## src/rtl/md_audio_pkg.sv

```systemverilog
// Shared widths, the stereo sample type and the saturating adder for the md_audio_mixer slice.
package md_audio_pkg;
    localparam int SAMPLE_W   = 16;
    localparam int FM_W       = 9;
    localparam int ACC_W      = 18;
    localparam int FIFO_DEPTH = 2;
    localparam int PROD_W     = 28;
    localparam int MIX_W      = 21;

    typedef struct packed {
        logic signed [SAMPLE_W-1:0] l;
        logic signed [SAMPLE_W-1:0] r;
    } stereo_t;

    localparam logic signed [MIX_W:0] SAT_MAX = 22'sd32767;
    localparam logic signed [MIX_W:0] SAT_MIN = -22'sd32768;

    function automatic logic signed [SAMPLE_W-1:0] sat16(input logic signed [MIX_W-1:0] a,
                                                         input logic signed [MIX_W-1:0] b);
        logic signed [MIX_W:0] s;
        s = {a[MIX_W-1], a} + {b[MIX_W-1], b};
        if (s > SAT_MAX) return 16'sh7fff;
        if (s < SAT_MIN) return 16'sh8000;
        return s[SAMPLE_W-1:0];
    endfunction
endpackage

```

## src/rtl/md_audio_fifo2.sv

```systemverilog
// Two-entry valid/ready FIFO for stereo samples; a write into a full FIFO is dropped and flagged.
module md_audio_fifo2
    import md_audio_pkg::*;
(
    input  logic    clk_i,
    input  logic    rst_ni,
    input  logic    wrVld_i,
    input  stereo_t wrData_i,
    input  logic    rdReady_i,
    output logic    rdVld_o,
    output stereo_t rdData_o,
    output logic    drop_o
);
    stereo_t    mem_q [2];
    stereo_t    mem_d [2];
    logic [1:0] cnt_q, cnt_d, space;
    logic       pop, accept;

    // A pop on the same edge frees its slot before the write is placed.
    always_comb begin
        pop    = (cnt_q != 2'd0) && rdReady_i;
        space  = cnt_q - {1'b0, pop};
        accept = wrVld_i && (space != 2'(FIFO_DEPTH));
        drop_o = wrVld_i && !accept;
        mem_d  = mem_q;
        if (pop) mem_d[0] = mem_q[1];
        if (accept) mem_d[space[0]] = wrData_i;
        cnt_d  = space + {1'b0, accept};
    end

    always_ff @(posedge clk_i or negedge rst_ni) begin
        if (!rst_ni) begin
            cnt_q    <= '0;
            mem_q[0] <= '0;
            mem_q[1] <= '0;
        end else begin
            cnt_q    <= cnt_d;
            mem_q[0] <= mem_d[0];
            mem_q[1] <= mem_d[1];
        end
    end

    assign rdVld_o  = (cnt_q != 2'd0);
    assign rdData_o = mem_q[0];
endmodule

```

## src/rtl/md_audio_mixer.sv

```systemverilog
// FM/PSG audio mixer: boxcar-averages MOL/MOR per FM period, mixes with PSG, saturates, buffers in a FIFO.
// Optional DC blocker per channel when MD_AUDIO_MIXER_DC_BLOCK_EN is defined.
module md_audio_mixer
    import md_audio_pkg::*;
#(
    parameter int FM_PERIOD = 144,
    parameter int FM_GAIN   = 32,
    parameter int PSG_GAIN  = 64,
    parameter int PSG_BIAS  = 0
) (
    input  logic                       MCLK,
    input  logic                       SRES,
    input  logic signed [FM_W-1:0]     MOL,
    input  logic signed [FM_W-1:0]     MOR,
    input  logic [SAMPLE_W-1:0]        PSG,
    input  logic                       MUTE,
    input  logic                       AUD_READY,
    output logic                       AUD_VALID,
    output logic signed [SAMPLE_W-1:0] AUD_L,
    output logic signed [SAMPLE_W-1:0] AUD_R,
    output logic                       OVF,
    output logic [7:0]                 DROP_CNT
);
    localparam logic [7:0]               LAST_CNT   = 8'(FM_PERIOD - 1);
    localparam logic signed [PROD_W-1:0] FM_GAIN_S  = PROD_W'(FM_GAIN);
    localparam logic signed [PROD_W-1:0] PSG_GAIN_S = PROD_W'(PSG_GAIN);
    localparam logic [SAMPLE_W:0]        PSG_BIAS_X = (SAMPLE_W+1)'(PSG_BIAS);

    logic [7:0]                 winCnt_q, winCnt_d;
    logic                       lastCycle;
    logic signed [FM_W-1:0]     fmIn [2];
    logic signed [ACC_W-1:0]    acc_q [2], acc_d [2], accSum [2];
    logic signed [ACC_W-1:0]    s1Acc_q [2];
    logic [SAMPLE_W-1:0]        s1Psg_q;
    logic                       s1Mute_q, s1Vld_q;
    logic signed [SAMPLE_W:0]   psgDiff;
    logic signed [MIX_W-1:0]    s2Fm_q [2], s2Fm_d [2];
    logic signed [MIX_W-1:0]    s2Psg_q, s2Psg_d;
    logic                       s2Mute_q, s2Vld_q;
    logic signed [SAMPLE_W-1:0] mix [2];
    logic                       wrVld, drop;
    stereo_t                    wrData, head;
    logic                       ovf_q;
    logic [7:0]                 dropCnt_q;

    assign fmIn[0]   = MOL;
    assign fmIn[1]   = MOR;
    assign lastCycle = (winCnt_q == LAST_CNT);

    // The closing window includes the current cycle's FM value, so stage1 takes acc+input.
    always_comb begin
        winCnt_d = lastCycle ? 8'd0 : winCnt_q + 8'd1;
        psgDiff  = $signed({1'b0, s1Psg_q} - PSG_BIAS_X);
        s2Psg_d  = MIX_W'((PROD_W'(psgDiff) * PSG_GAIN_S) >>> 8);
        for (int c = 0; c < 2; c++) begin
            accSum[c] = acc_q[c] + ACC_W'(fmIn[c]);
            acc_d[c]  = lastCycle ? '0 : accSum[c];
            s2Fm_d[c] = MIX_W'((PROD_W'(s1Acc_q[c]) * FM_GAIN_S) >>> 8);
            mix[c]    = s2Mute_q ? '0 : sat16(s2Fm_q[c], s2Psg_q);
        end
    end

    always_ff @(posedge MCLK or negedge SRES) begin
        if (!SRES) begin
            winCnt_q  <= '0;
            s1Psg_q   <= '0;
            s1Mute_q  <= 1'b0;
            s1Vld_q   <= 1'b0;
            s2Psg_q   <= '0;
            s2Mute_q  <= 1'b0;
            s2Vld_q   <= 1'b0;
            ovf_q     <= 1'b0;
            dropCnt_q <= '0;
            for (int c = 0; c < 2; c++) begin
                acc_q[c]   <= '0;
                s1Acc_q[c] <= '0;
                s2Fm_q[c]  <= '0;
            end
        end else begin
            winCnt_q <= winCnt_d;
            s1Vld_q  <= lastCycle;
            s2Vld_q  <= s1Vld_q;
            for (int c = 0; c < 2; c++) begin
                acc_q[c] <= acc_d[c];
                if (lastCycle) s1Acc_q[c] <= accSum[c];
                if (s1Vld_q)   s2Fm_q[c]  <= s2Fm_d[c];
            end
            if (lastCycle) begin
                s1Psg_q  <= PSG;
                s1Mute_q <= MUTE;
            end
            if (s1Vld_q) begin
                s2Psg_q  <= s2Psg_d;
                s2Mute_q <= s1Mute_q;
            end
            if (drop) begin
                ovf_q <= 1'b1;
                if (dropCnt_q != 8'hff) dropCnt_q <= dropCnt_q + 8'd1;
            end
        end
    end

`ifdef MD_AUDIO_MIXER_DC_BLOCK_EN
    logic signed [SAMPLE_W-1:0] s3_q [2];
    logic                       s3Vld_q;
    logic signed [ACC_W-1:0]    xPrev_q [2], yPrev_q [2];
    logic signed [ACC_W-1:0]    dcDiff [2], dcLeak [2];
    logic signed [SAMPLE_W-1:0] dcOut [2];

    // Blocker state advances only when a window sample passes through.
    always_comb begin
        for (int c = 0; c < 2; c++) begin
            dcDiff[c] = ACC_W'(s3_q[c]) - xPrev_q[c];
            dcLeak[c] = yPrev_q[c] - (yPrev_q[c] >>> 8);
            dcOut[c]  = sat16(MIX_W'(dcDiff[c]), MIX_W'(dcLeak[c]));
        end
    end

    always_ff @(posedge MCLK or negedge SRES) begin
        if (!SRES) begin
            s3Vld_q <= 1'b0;
            for (int c = 0; c < 2; c++) begin
                s3_q[c]    <= '0;
                xPrev_q[c] <= '0;
                yPrev_q[c] <= '0;
            end
        end else begin
            s3Vld_q <= s2Vld_q;
            for (int c = 0; c < 2; c++) begin
                if (s2Vld_q) s3_q[c] <= mix[c];
                if (s3Vld_q) begin
                    xPrev_q[c] <= ACC_W'(s3_q[c]);
                    yPrev_q[c] <= ACC_W'(dcOut[c]);
                end
            end
        end
    end

    assign wrVld  = s3Vld_q;
    assign wrData = {dcOut[0], dcOut[1]};
`else
    assign wrVld  = s2Vld_q;
    assign wrData = {mix[0], mix[1]};
`endif

    md_audio_fifo2 uFifo (
        .clk_i    (MCLK),
        .rst_ni   (SRES),
        .wrVld_i  (wrVld),
        .wrData_i (wrData),
        .rdReady_i(AUD_READY),
        .rdVld_o  (AUD_VALID),
        .rdData_o (head),
        .drop_o   (drop)
    );

    assign AUD_L    = head.l;
    assign AUD_R    = head.r;
    assign OVF      = ovf_q;
    assign DROP_CNT = dropCnt_q;
endmodule

```

## config.mk

```make
export PLATFORM = ihp-sg13g2
export DESIGN_NAME = md_audio_mixer
export DESIGN_NICKNAME = d
export VERILOG_FILES = /design/src/rtl/md_audio_pkg.sv /design/src/rtl/md_audio_fifo2.sv /design/src/rtl/md_audio_mixer.sv
export SDC_FILE = /design/constraint.sdc
export NUM_CORES = 1
export LEC_CHECK = 0
export BUFFER_PORTS_ARGS = -buffer_cell sg13g2_buf_2
export CORE_UTILIZATION = 45
export CTS_CLUSTER_DIAMETER = 120
export DETAILED_ROUTE_END_ITERATION = 12
export GPL_TIMING_DRIVEN = 0
export PLACE_DENSITY = 0.66
export RECOVER_POWER = 25
export SLEW_MARGIN = 10
export SYNTH_ARGS = -nofsm -noshare
export SYNTH_HDL_FRONTEND = slang
export SYNTH_SLANG_ARGS = --single-unit
```

## constraint.sdc

```tcl
create_clock -name MCLK -period 1.9 [get_ports MCLK]
set_clock_uncertainty 0.05 [all_clocks]
set_input_delay 0.38 -clock MCLK [delete_from_list [all_inputs] [get_ports MCLK]]
set_output_delay 0.38 -clock MCLK [all_outputs]
set_load 0.03 [all_outputs]
```

# After elaboration in Yosys (flattened, before gate mapping)
# Index checks and enable logic that the tools add are counted.
[word_totals]
register_bits = 219
inputBits = 38
wordCells = 69
[op_classes]
addsub = 8
magnitude_cmp = 6
eq_ne = 3
mux = 24
bitwise = 1
reduce_logical = 7
[op_table]
columns = ["operator", "n"]
rows = [
  ["$mux 16", 10],
  ["$bwmux 64", 1],
  ["$mux 32", 2],
  ["$mux 64", 1],
  ["$add 18x9->18", 2],
  ["$mux 18", 2],
  ["$add 15x15->16", 2],
  ["$demux 32 s1", 1],
  ["$gt 16x16->1 const B", 2],
  ["$lt 16x16->1 const B", 2],
  ["$add 8x1->8 const B", 2],
  ["$eq 8x8->1 const B", 1],
  ["$mux 8", 1],
  ["$ne 8x8->1 const B", 1],
  ["$mux 1", 6],
  ["$logic_and 1x1->1", 4],
  ["$add 2x1->2", 1],
  ["$ge 2x2->1 const B", 1],
  ["$lt 2x1->1 const B", 1],
  ["$ne 2x2->1 const B", 1],
  ["$not 1->2", 1],
  ["$reduce_and 2->1", 1],
  ["$reduce_bool 2->1", 1],
  ["$sub 2x1->2", 1],
  ["$logic_not 1->1", 1],
]

# Logic depth before layout (Yosys ltp)
# Gate-level depths: netlist of the first run.
[logic_depth]
word_depth = 10
depth_mapped = 15
mapped_depth_nobuf = 11

# Cells and area by module
# From an unflattened synthesis of the first run, not the netlist that was laid out.
[unflattened]
hier_cells = 1173
hier_area_um2 = 21386.0
[by_module_without_submodules]
columns = ["mod", "instances", "cells_each", "area_each_um2"]
rows = [
  ["md_audio_mixer", 1, 945, 15561.8],
  ["md_audio_fifo2", 1, 228, 5824.2],
]

# Least setup slack after synthesis of the first run
# No wires, ideal clock.
[synth_timing]
path_kind = "input-to-reg"
from = "input MOL[0]"
to = "register s1Acc_q[29] (netlist name)"
setup_ns = 0.118
t_arrival_ns = 1.840
path_slack_ns = -0.108
path_stages = 12
n_path_buf = 1
cell_sequence = "a21oi_1 -> o21ai_1 -> a221oi_1 -> o21ai_1 -> o21ai_1 -> a21oi_1 -> o21ai_1 -> buf_2 -> and3_1 -> mux2_1 -> xor2_1 -> mux2_1"
[synth_via]
elab_chain_cells = 1
[synth_lines]
columns = ["item", "line_no", "text"]
rows = [
  ["start, declared", "md_audio_mixer.sv:13", "input logic signed [FM_W-1:0] MOL,"],
  ["$add 18x9->18", "md_audio_mixer.sv:56", "accSum[c] = acc_q[c] + ACC_W'(fmIn[c]);"],
  ["end signal, assigned by index", "md_audio_mixer.sv:85", "if (lastCycle) s1Acc_q[c] <= accSum[c];"],
  ["end, declared", "md_audio_mixer.sv:33", "logic signed [ACC_W-1:0] s1Acc_q [2];"],
]
# Every way passes these cells.
# A chain may end at the register's enable or synchronous reset.

# Final worst setup path of the first run
[layout_timing]
from = "register s2Psg_q[2]"
to = "register uFifo.mem_q (netlist bit uFifo.rdData_o[13])"
[layout_via]
elab_chain_cells = 9
elab_cells_between_ends = 12
classes_between = "1 x add/sub; 2 x order compare; 9 x mux"
[layout_lines]
columns = ["item", "line_no", "text"]
rows = [
  ["start, declared", "md_audio_mixer.sv:38", "logic signed [MIX_W-1:0] s2Psg_q, s2Psg_d;"],
  ["start signal, assigned", "md_audio_mixer.sv:93", "s2Psg_q <= s2Psg_d;"],
  ["$add 15x15->16 *", "md_audio_pkg.sv:21", "s = {a[MIX_W-1], a} + {b[MIX_W-1], b};"],
  ["$lt 16x16->1", "md_audio_pkg.sv:23", "if (s < SAT_MIN) return 16'sh8000;"],
  ["$mux 1 (2 in a row)", "md_audio_pkg.sv:23", ""],
  ["$mux 16", "md_audio_pkg.sv:24", "return s[SAMPLE_W-1:0];"],
  ["$mux 16 *", "md_audio_pkg.sv:23", ""],
  ["$mux 16 *", "md_audio_mixer.sv:59", "mix[c] = s2Mute_q ? '0 : sat16(s2Fm_q[c], s2Psg_q);"],
  ["$bwmux 64 *", "md_audio_fifo2.sv:27", "if (accept) mem_d[space[0]] = wrData_i;"],
  ["$mux 64 *", "md_audio_fifo2.sv:27", ""],
  ["end, declared", "md_audio_fifo2.sv:14", "stereo_t mem_q [2];"],
]
# Mark *: on every way between the ends. The rest lies on a longest branch, timed or not. The select of a mux whose other input is x is not followed.

==> results of run 1 <==
through the flow:
| stage | TNS (ns) | setup slack, ns | power [uW] |
|---|---|---|---|
| finish | -1.03 | -0.109 | 12100 |
| global route | -6.27 | -0.259 | 12500 |
| CTS | -1.21 | -0.119 | 12000 |
| detailed placement | -22.23 | -0.599 | 8140 |
| global placement | -291.63 | -1.42 | 8090 |
| floorplan | -0.184 | -0.0637 | 7740 |
power by group through the flow:
stage | clock network [uW] | registers (uW) | logic, uW
2_1_floorplan | 0 | 6720 | 1020
3_3_place_gp | 0 | 6790 | 1300
3_5_place_dp | 0 | 6760 | 1380
4_1_cts | 3710 | 6720 | 1520
5_1_grt | 3870 | 6770 | 1900
6_report | 3680 | 6730 | 1710
layout make-up:
cell class,count,area share [%]
Buffer,102,3.17
Timing Repair Buffer,235,8.57
Sequential cell,211,43.9
Multi-Input combinational cell,808,37.6
Clock buffer,34,6.07
Inverter,31,0.730
Yosys cell counts (all sizes together):
cell / n / area share, %
xor2: 33 / 2.4
or4: 4 / 0.29
xnor2: 76 / 5.5
nand3b: 5 / 0.32
nand2: 146 / 5.3
nor2: 84 / 3.0
or3: 2 / 0.13
and4: 7 / 0.51
dfrbpq: 211 / 52
mux2: 100 / 9.0
a21oi: 44 / 2.0
nor3: 28 / 1.4
or2: 18 / 0.81
nor4: 4 / 0.22
nand2b: 17 / 0.77
and3: 7 / 0.44
buf: 110 / 4.3
a22oi: 10 / 0.54
a221oi: 8 / 0.58
a21o: 15 / 0.95
o21ai: 110 / 5.0
and2: 43 / 1.9
inv: 31 / 0.85
nand3: 24 / 1.1
nor2b: 12 / 0.54
nand4: 11 / 0.60
cell usage in the layout (no fill, tap or decap):
cell,count
nand2b_1,17
and4_1,7
xor2_1,33
inv_1,29
and3_1,7
o21ai_1,110
buf_1,227
nor2_2,8
a22oi_1,10
or3_1,2
mux2_1,100
a221oi_1,8
buf_8,11
nor4_2,4
buf_2,102
a21oi_1,34
nand2_2,7
nand3b_1,5
and2_2,1
or4_1,4
or2_1,18
nor3_2,8
buf_16,30
and2_1,42
nand4_1,11
nand2_1,139
a21oi_2,10
buf_4,1
dfrbpq_2,11
nor2_1,76
nand3_1,24
nor2b_1,12
xnor2_1,76
dfrbpq_1,200
inv_2,2
a21o_1,15
nor3_1,20
flip-flops by register name (all words and copies together), names as in the netlist:
| name | flops |
|---|---|
| uFifo.rdData_o | 32 |
| s1Acc_q | 30 |
| s1Psg_q | 14 |
| s1Vld_q | 1 |
| winCnt_q | 8 |
| uFifo.mem_q | 32 |
| OVF | 1 |
| uFifo.cnt_q | 2 |
| acc_q | 36 |
| s2Fm_q | 30 |
| DROP_CNT | 8 |
| s1Mute_q | 1 |
| s2Vld_q | 1 |
| s2Mute_q | 1 |
| s2Psg_q | 14 |
critical path, cell delays in order (launching register included):
cell      delay (ns)
dfrbpq_2        0.21
buf_8           0.09
or2_1           0.12
nand3b_1        0.07
nand4_1         0.13
buf_1           0.10
a221oi_1        0.17
nand3b_1        0.15
a22oi_1         0.10
nor3_2          0.12
a221oi_1        0.09
buf_1           0.11
or2_1           0.13
or4_1           0.21
nand3_1         0.04
repair_timing:
| item | CTS | global route |
|---|---|---|
| pin swaps | 30 | 56 |
| endpoints found under the setup margin | 67 | 85 |
| setup buffers | 60 | 33 |
| gates resized for setup | 25 | 51 |
| gates cloned | 0 | 0 |
routing by layer:
layer | up-vias | part of all wire [%] | GRT usage (%)
Metal1 | 4558 | - | -
Metal3 | 124 | 45 | 12.8
Metal2 | 3868 | 53 | 19.1
Metal4 | 0 | 1.5 | 0
Metal5 | - | 0 | 0
logic make-up (layout without fill, tap and decap cells):
group                  after synthesis  count (layout)  share of synthesized area, %
flip-flops                         211             211                          51.5
AO/OA/AOI/OAI                      187             187                          9.06
buffers and inverters              141             402                          5.10
AND/OR/NAND/NOR                    412             412                          17.4
multiplexers                       100             100                          9.05
XOR/XNOR                           109             109                          7.89
worst min-delay path by stage:
stage                            from                      to  slack, ns  cells after the start
global placement    s1Vld_q$_DFF_PN0_       s2Vld_q$_DFF_PN0_       0.16                      0
global route                   PSG[4]  s1Psg_q[4]$_DFFE_PN0P_       0.17                      2
detailed placement  s1Vld_q$_DFF_PN0_       s2Vld_q$_DFF_PN0_       0.16                      0
CTS                 s1Vld_q$_DFF_PN0_       s2Vld_q$_DFF_PN0_       0.17                      0
finish              s1Vld_q$_DFF_PN0_       s2Vld_q$_DFF_PN0_       0.16                      0
floorplan           s1Vld_q$_DFF_PN0_       s2Vld_q$_DFF_PN0_       0.14                      0
==> impl_metrics.csv, run 1 <==
group,metric,value,unit
run_status,outcome,"finished with violations",
run_status,failed_checks,"negative setup slack",
critical_path,worstReg2RegStart,"s2Psg_q[2]$_DFFE_PN0P_",
hold_path,holdCritPathClass,"flop to flop",
finish,finish.utilization,53.9,%
routing,metal4_length,531,um
timing,holdWs,0.160,ns
synthesis,syn_inst,1160,
critical_path,critPathMaxFanout,4,
placed_design,io_buffers,76,
routing,drtPass1Iterations,4,
critical_path,reg2reg_slack,-0.11,ns
timing,setup_violations,17,
power,peakVddDrop,8.31,mV
finish,seq_area,0.0104,sq mm
placed_design,place_area,0.0214,sq mm
timing,max_freq,498,MHz
job,drv_cap,0,
placed_design,hpwl,27700,um
finish,multiInputGateArea,0.00888,sq mm
global_route,grt_pass1_vias,8818,
clocking,clock-sinks,211,
critical_path,reg2reg_to,"uFifo.rdData_o[13]$_DFF_PN0_",
clocking,cts_root_buffer,"buf_8",
routing,wl_per_cell,25.6,um
synthesis,synth-seq-area-share,51.5,%
clocking,hold_buffers,0,
power,clkPwrFrac,30.3,%
finish,drive_gt1_share,13.7,%
floorplan,row_count,55,
finish,fillers,2392,
global_route,grt_start_max_net_pins,9,
critical_path,arrival,2.14,ns
timing,final_hold_viol_count,0,
routing,metal3_length,16400,um
floorplan,start_util,45.8,%
timing,worst_slew_pin_slew,0.287,ns
placed_design,placed_cells_incl_taps,1317,
critical_path,start_kind,"flop",
timing,slew_headroom,88.6,%
floorplan,die_area,0.0606,sq mm
routing,vias,8550,
routing,initialDrtViolationCount,358,
floorplan,io_pins,80,
clocking,clk_pin_slew,0.03,ns
routing,drt_wl_total,36400,um
routing,wl_metal2,19500,um
timing,finalWorstSetupSlack,-0.109,ns
finish,fin_cells,1421,
clocking,clk_latency,0.31,ns
global_route,antenna_found_initial,0,
critical_path,cp-end-kind,"flop",
critical_path,cp.required,2.03,ns
timing,final_max_slew_viol_count,0,
routing,antenna_left,0,
floorplan,dieWidth,246,um
finish,nNetsFinal,1459,
power,p_per_area,513,mW/mm^2
synthesis,synth_cell_types,32,
power,p_leak,1.41,uW
clocking,h-tree-depth,2,
global_route,grt_pass1_wl,57200,um
floorplan,die_h,246,um
critical_path,path_class,"flop to flop",
power,switching_power,2350,uW
power,p_int,9770,uW
synthesis,synth_nets,1198,
synthesis,syn-mean-instance-area,17.3,sq um
finish,antennaDiodeCount,0,
routing,via_per_inst,6.02,
placed_design,gp_congestion,0.484,
timing,fin_crit,2.01,ns
synthesis,synth_area,0.0201,sq mm
floorplan,taps,0,
timing,fin_crit_sh,106,%
timing,rsz0062_at_grt,"yes",
power,p_seq_share,55.5,%
synthesis,ys_ff_latch,211,
finish,design_area,0.0236,sq mm
global_route,track_usage,7.81,%
global_route,grt.overflow.total,0,
clocking,numCtsBuffers,32,
power,p_comb_share,14.1,%
floorplan,fp.coreArea,0.0438,sq mm
critical_path,startpoint,"s2Psg_q[2]$_DFFE_PN0P_",
finish,area_growth,17.8,%
power,switching_share,19.4,%
clocking,cts_tree,"done",
timing,drv_fanout,0,
clocking,clk_path_buf_depth,3,
critical_path,r2r_cells,14,
routing,route.detailed.drc,0,
critical_path,endpoint,"uFifo.rdData_o[13]$_DFF_PN0_",
synthesis,yosysWarnings,1,
Note: power is estimated with default switching activity, not from simulation.
==> run 2, diff against run 1 <==
--- a/config.mk
+++ b/config.mk
@@ -12,6 +12,7 @@
 export GPL_TIMING_DRIVEN = 0
 export PLACE_DENSITY = 0.66
 export RECOVER_POWER = 25
+export SETUP_SLACK_MARGIN = 0.15
 export SLEW_MARGIN = 10
 export SYNTH_ARGS = -nofsm -noshare
 export SYNTH_HDL_FRONTEND = slang
==> impl_metrics.csv, run 2 (synthesis results as in run 1) <==
group,metric,value,unit
routing,antenna_left,0,
timing,final_max_slew_viol_count,0,
critical_path,worstReg2RegStart,"s2Psg_q[0]$_DFFE_PN0P_",
finish,drive_gt1_share,15.2,%
timing,slew_headroom,88.4,%
timing,fin_crit_sh,120,%
critical_path,arrival,2.42,ns
routing,wl_per_cell,25.7,um
finish,area_growth,19.9,%
clocking,clk_pin_slew,0.03,ns
global_route,grt_pass1_wl,57700,um
critical_path,crit_path_top_delay_cell,"dfrbpq_1",
placed_design,placed_cells_incl_taps,1317,
finish,final_cell_mix,"buf_1 (246), dfrbpq_1 (207), nand2_1 (133)",
critical_path,r2r_cells,26,
timing,fin_crit,2.29,ns
power,p_per_area,502,mW/mm^2
finish,design_area,0.0240,sq mm
floorplan,start_util,45.8,%
run_status,outcome,"finished with violations",
timing,max_freq,438,MHz
placed_design,io_buffers,76,
timing,finalSetupTns,-8.09,ns
global_route,grt.overflow.total,0,
placed_design,place_area,0.0214,sq mm
critical_path,start_kind,"flop",
finish,layout_commonest_cell,"buf_1",
critical_path,cp_common_cell,"buf_1",
timing,final_hold_viol_count,0,
critical_path,startpoint,"s2Psg_q[0]$_DFFE_PN0P_",
routing,drtPass1Iterations,4,
power,p_leak,1.40,uW
clocking,cts_root_buffer,"buf_8",
global_route,track_usage,7.87,%
placed_design,gp_congestion,0.479,
timing,drv_fanout,0,
global_route,antenna_found_initial,0,
routing,via_per_inst,6.03,
finish,regMostFlops,"acc_q",
global_route,grt_pass1_vias,8919,
finish,fin_cells,1457,
run_status,failed_checks,"negative setup slack",
floorplan,die_area,0.0606,sq mm
timing,rsz0062_at_grt,"yes",
finish,nNetsFinal,1494,
placed_design,hpwl,27500,um
critical_path,crit_path_max_incr_delay,0.18,ns
clocking,clock-sinks,211,
clocking,cts_tree,"done",
job,drv_cap,0,
critical_path,cp.required,2.03,ns
floorplan,io_pins,80,
routing,vias,8788,
hold_path,holdCritPathClass,"flop to flop",
routing,route.detailed.drc,0,
routing,initialDrtViolationCount,506,
timing,worst_slew_pin_slew,0.290,ns
placed_design,place_ws,-0.579,ns
floorplan,taps,0,
global_route,grt_start_max_net_pins,9,
clocking,hold_buffers,0,
critical_path,cp-end-kind,"flop",
floorplan,row_count,55,
timing,finalWorstSetupSlack,-0.385,ns
finish,antennaDiodeCount,0,
clocking,clk_path_buf_depth,3,
finish,largest_reg_flops,36,
power,peakVddDrop,7.28,mV
timing,setup_violations,39,
floorplan,dieWidth,246,um
floorplan,fp.coreArea,0.0438,sq mm
routing,drt_wl_total,37400,um
critical_path,reg2reg_to,"uFifo.mem_q[2]$_DFFE_PN0P_",
critical_path,path_class,"flop to flop",
finish,fillers,2313,
critical_path,reg2reg_slack,-0.39,ns
critical_path,endpoint,"uFifo.mem_q[2]$_DFFE_PN0P_",
floorplan,die_h,246,um
clocking,numCtsBuffers,32,
clocking,clk_latency,0.30,ns
clocking,h-tree-depth,2,
critical_path,critPathMaxFanout,3,
## run 2: changes by cell type in the layout (fill, tap and decap cells not counted), moves of 2 or more
cell      change
a21oi_1       -2
a21oi_2       +2
buf_1        +19
buf_2        +10
buf_8         +6
dfrbpq_1      +7
dfrbpq_2      -7
nand2_1       -6
nand2_2       +6
nor2_1        -5
nor2_2        +5
## run 2: worst min-delay path by stage
stage	startpoint	endpoint	slack, ns	cells past startpoint
2_1_floorplan	s1Vld_q$_DFF_PN0_	s2Vld_q$_DFF_PN0_	0.14	0
3_3_place_gp	s1Vld_q$_DFF_PN0_	s2Vld_q$_DFF_PN0_	0.16	0
3_5_place_dp	s1Vld_q$_DFF_PN0_	s2Vld_q$_DFF_PN0_	0.16	0
4_1_cts	s1Vld_q$_DFF_PN0_	s2Vld_q$_DFF_PN0_	0.18	0
5_1_grt	s1Vld_q$_DFF_PN0_	s2Vld_q$_DFF_PN0_	0.18	0
6_report	s1Vld_q$_DFF_PN0_	s2Vld_q$_DFF_PN0_	0.17	0
## run 2: power breakdown
part / switching [uW] / internal (uW)
combinational: 851 / 866
sequential: 209 / 6510
clock: 1260 / 2360
total: 2320 / 9740
## run 2: cell type report
| type | instances | area [sq um] | share of cell area [%] |
|---|---|---|---|
| Timing Repair Buffer | 262 | 2290 | 9.51 |
| Buffer | 110 | 880 | 3.66 |
| Multi-Input combinational cell | 808 | 8950 | 37.2 |
| Inverter | 31 | 172 | 0.717 |
| Clock buffer | 34 | 1410 | 5.87 |
| Clock inverter | 1 | 7.26 | 0.0302 |
| Sequential cell | 211 | 10300 | 43.0 |
## run 2: through the flow
stage | total power (uW) | util [%] | hold slack [ns]
global placement | 8090 | 47.5 | 0.161
detailed placement | 8130 | 48.8 | 0.162
global route | 12500 | 54.9 | 0.181
CTS | 12000 | 54.1 | 0.176
finish | 12100 | 54.9 | 0.167
floorplan | 7740 | - | 0.141
## run 2: routing by layer
layer,wire length [um],up-vias,GRT usage [%]
Metal5,6,-,0
Metal3,16600,202,12.8
Metal2,19600,3956,19.1
Metal1,-,4628,-
Metal4,1280,2,0.223
## run 2: repair_timing
item	CTS	global route
gates resized for setup	47	57
pin swaps	57	61
setup buffers	87	18
endpoints found under the setup margin	98	98
## run 2: critical path, delay by kind of cell (launching register included)
| kind | cells | cell delay [ns] |
|---|---|---|
| flip-flops | 1 | 0.18 |
| XOR/XNOR | 1 | 0.09 |
| AO/OA/AOI/OAI | 1 | 0.09 |
| buffers and inverters | 21 | 1.48 |
| multiplexers | 1 | 0.12 |
| AND/OR/NAND/NOR | 2 | 0.13 |
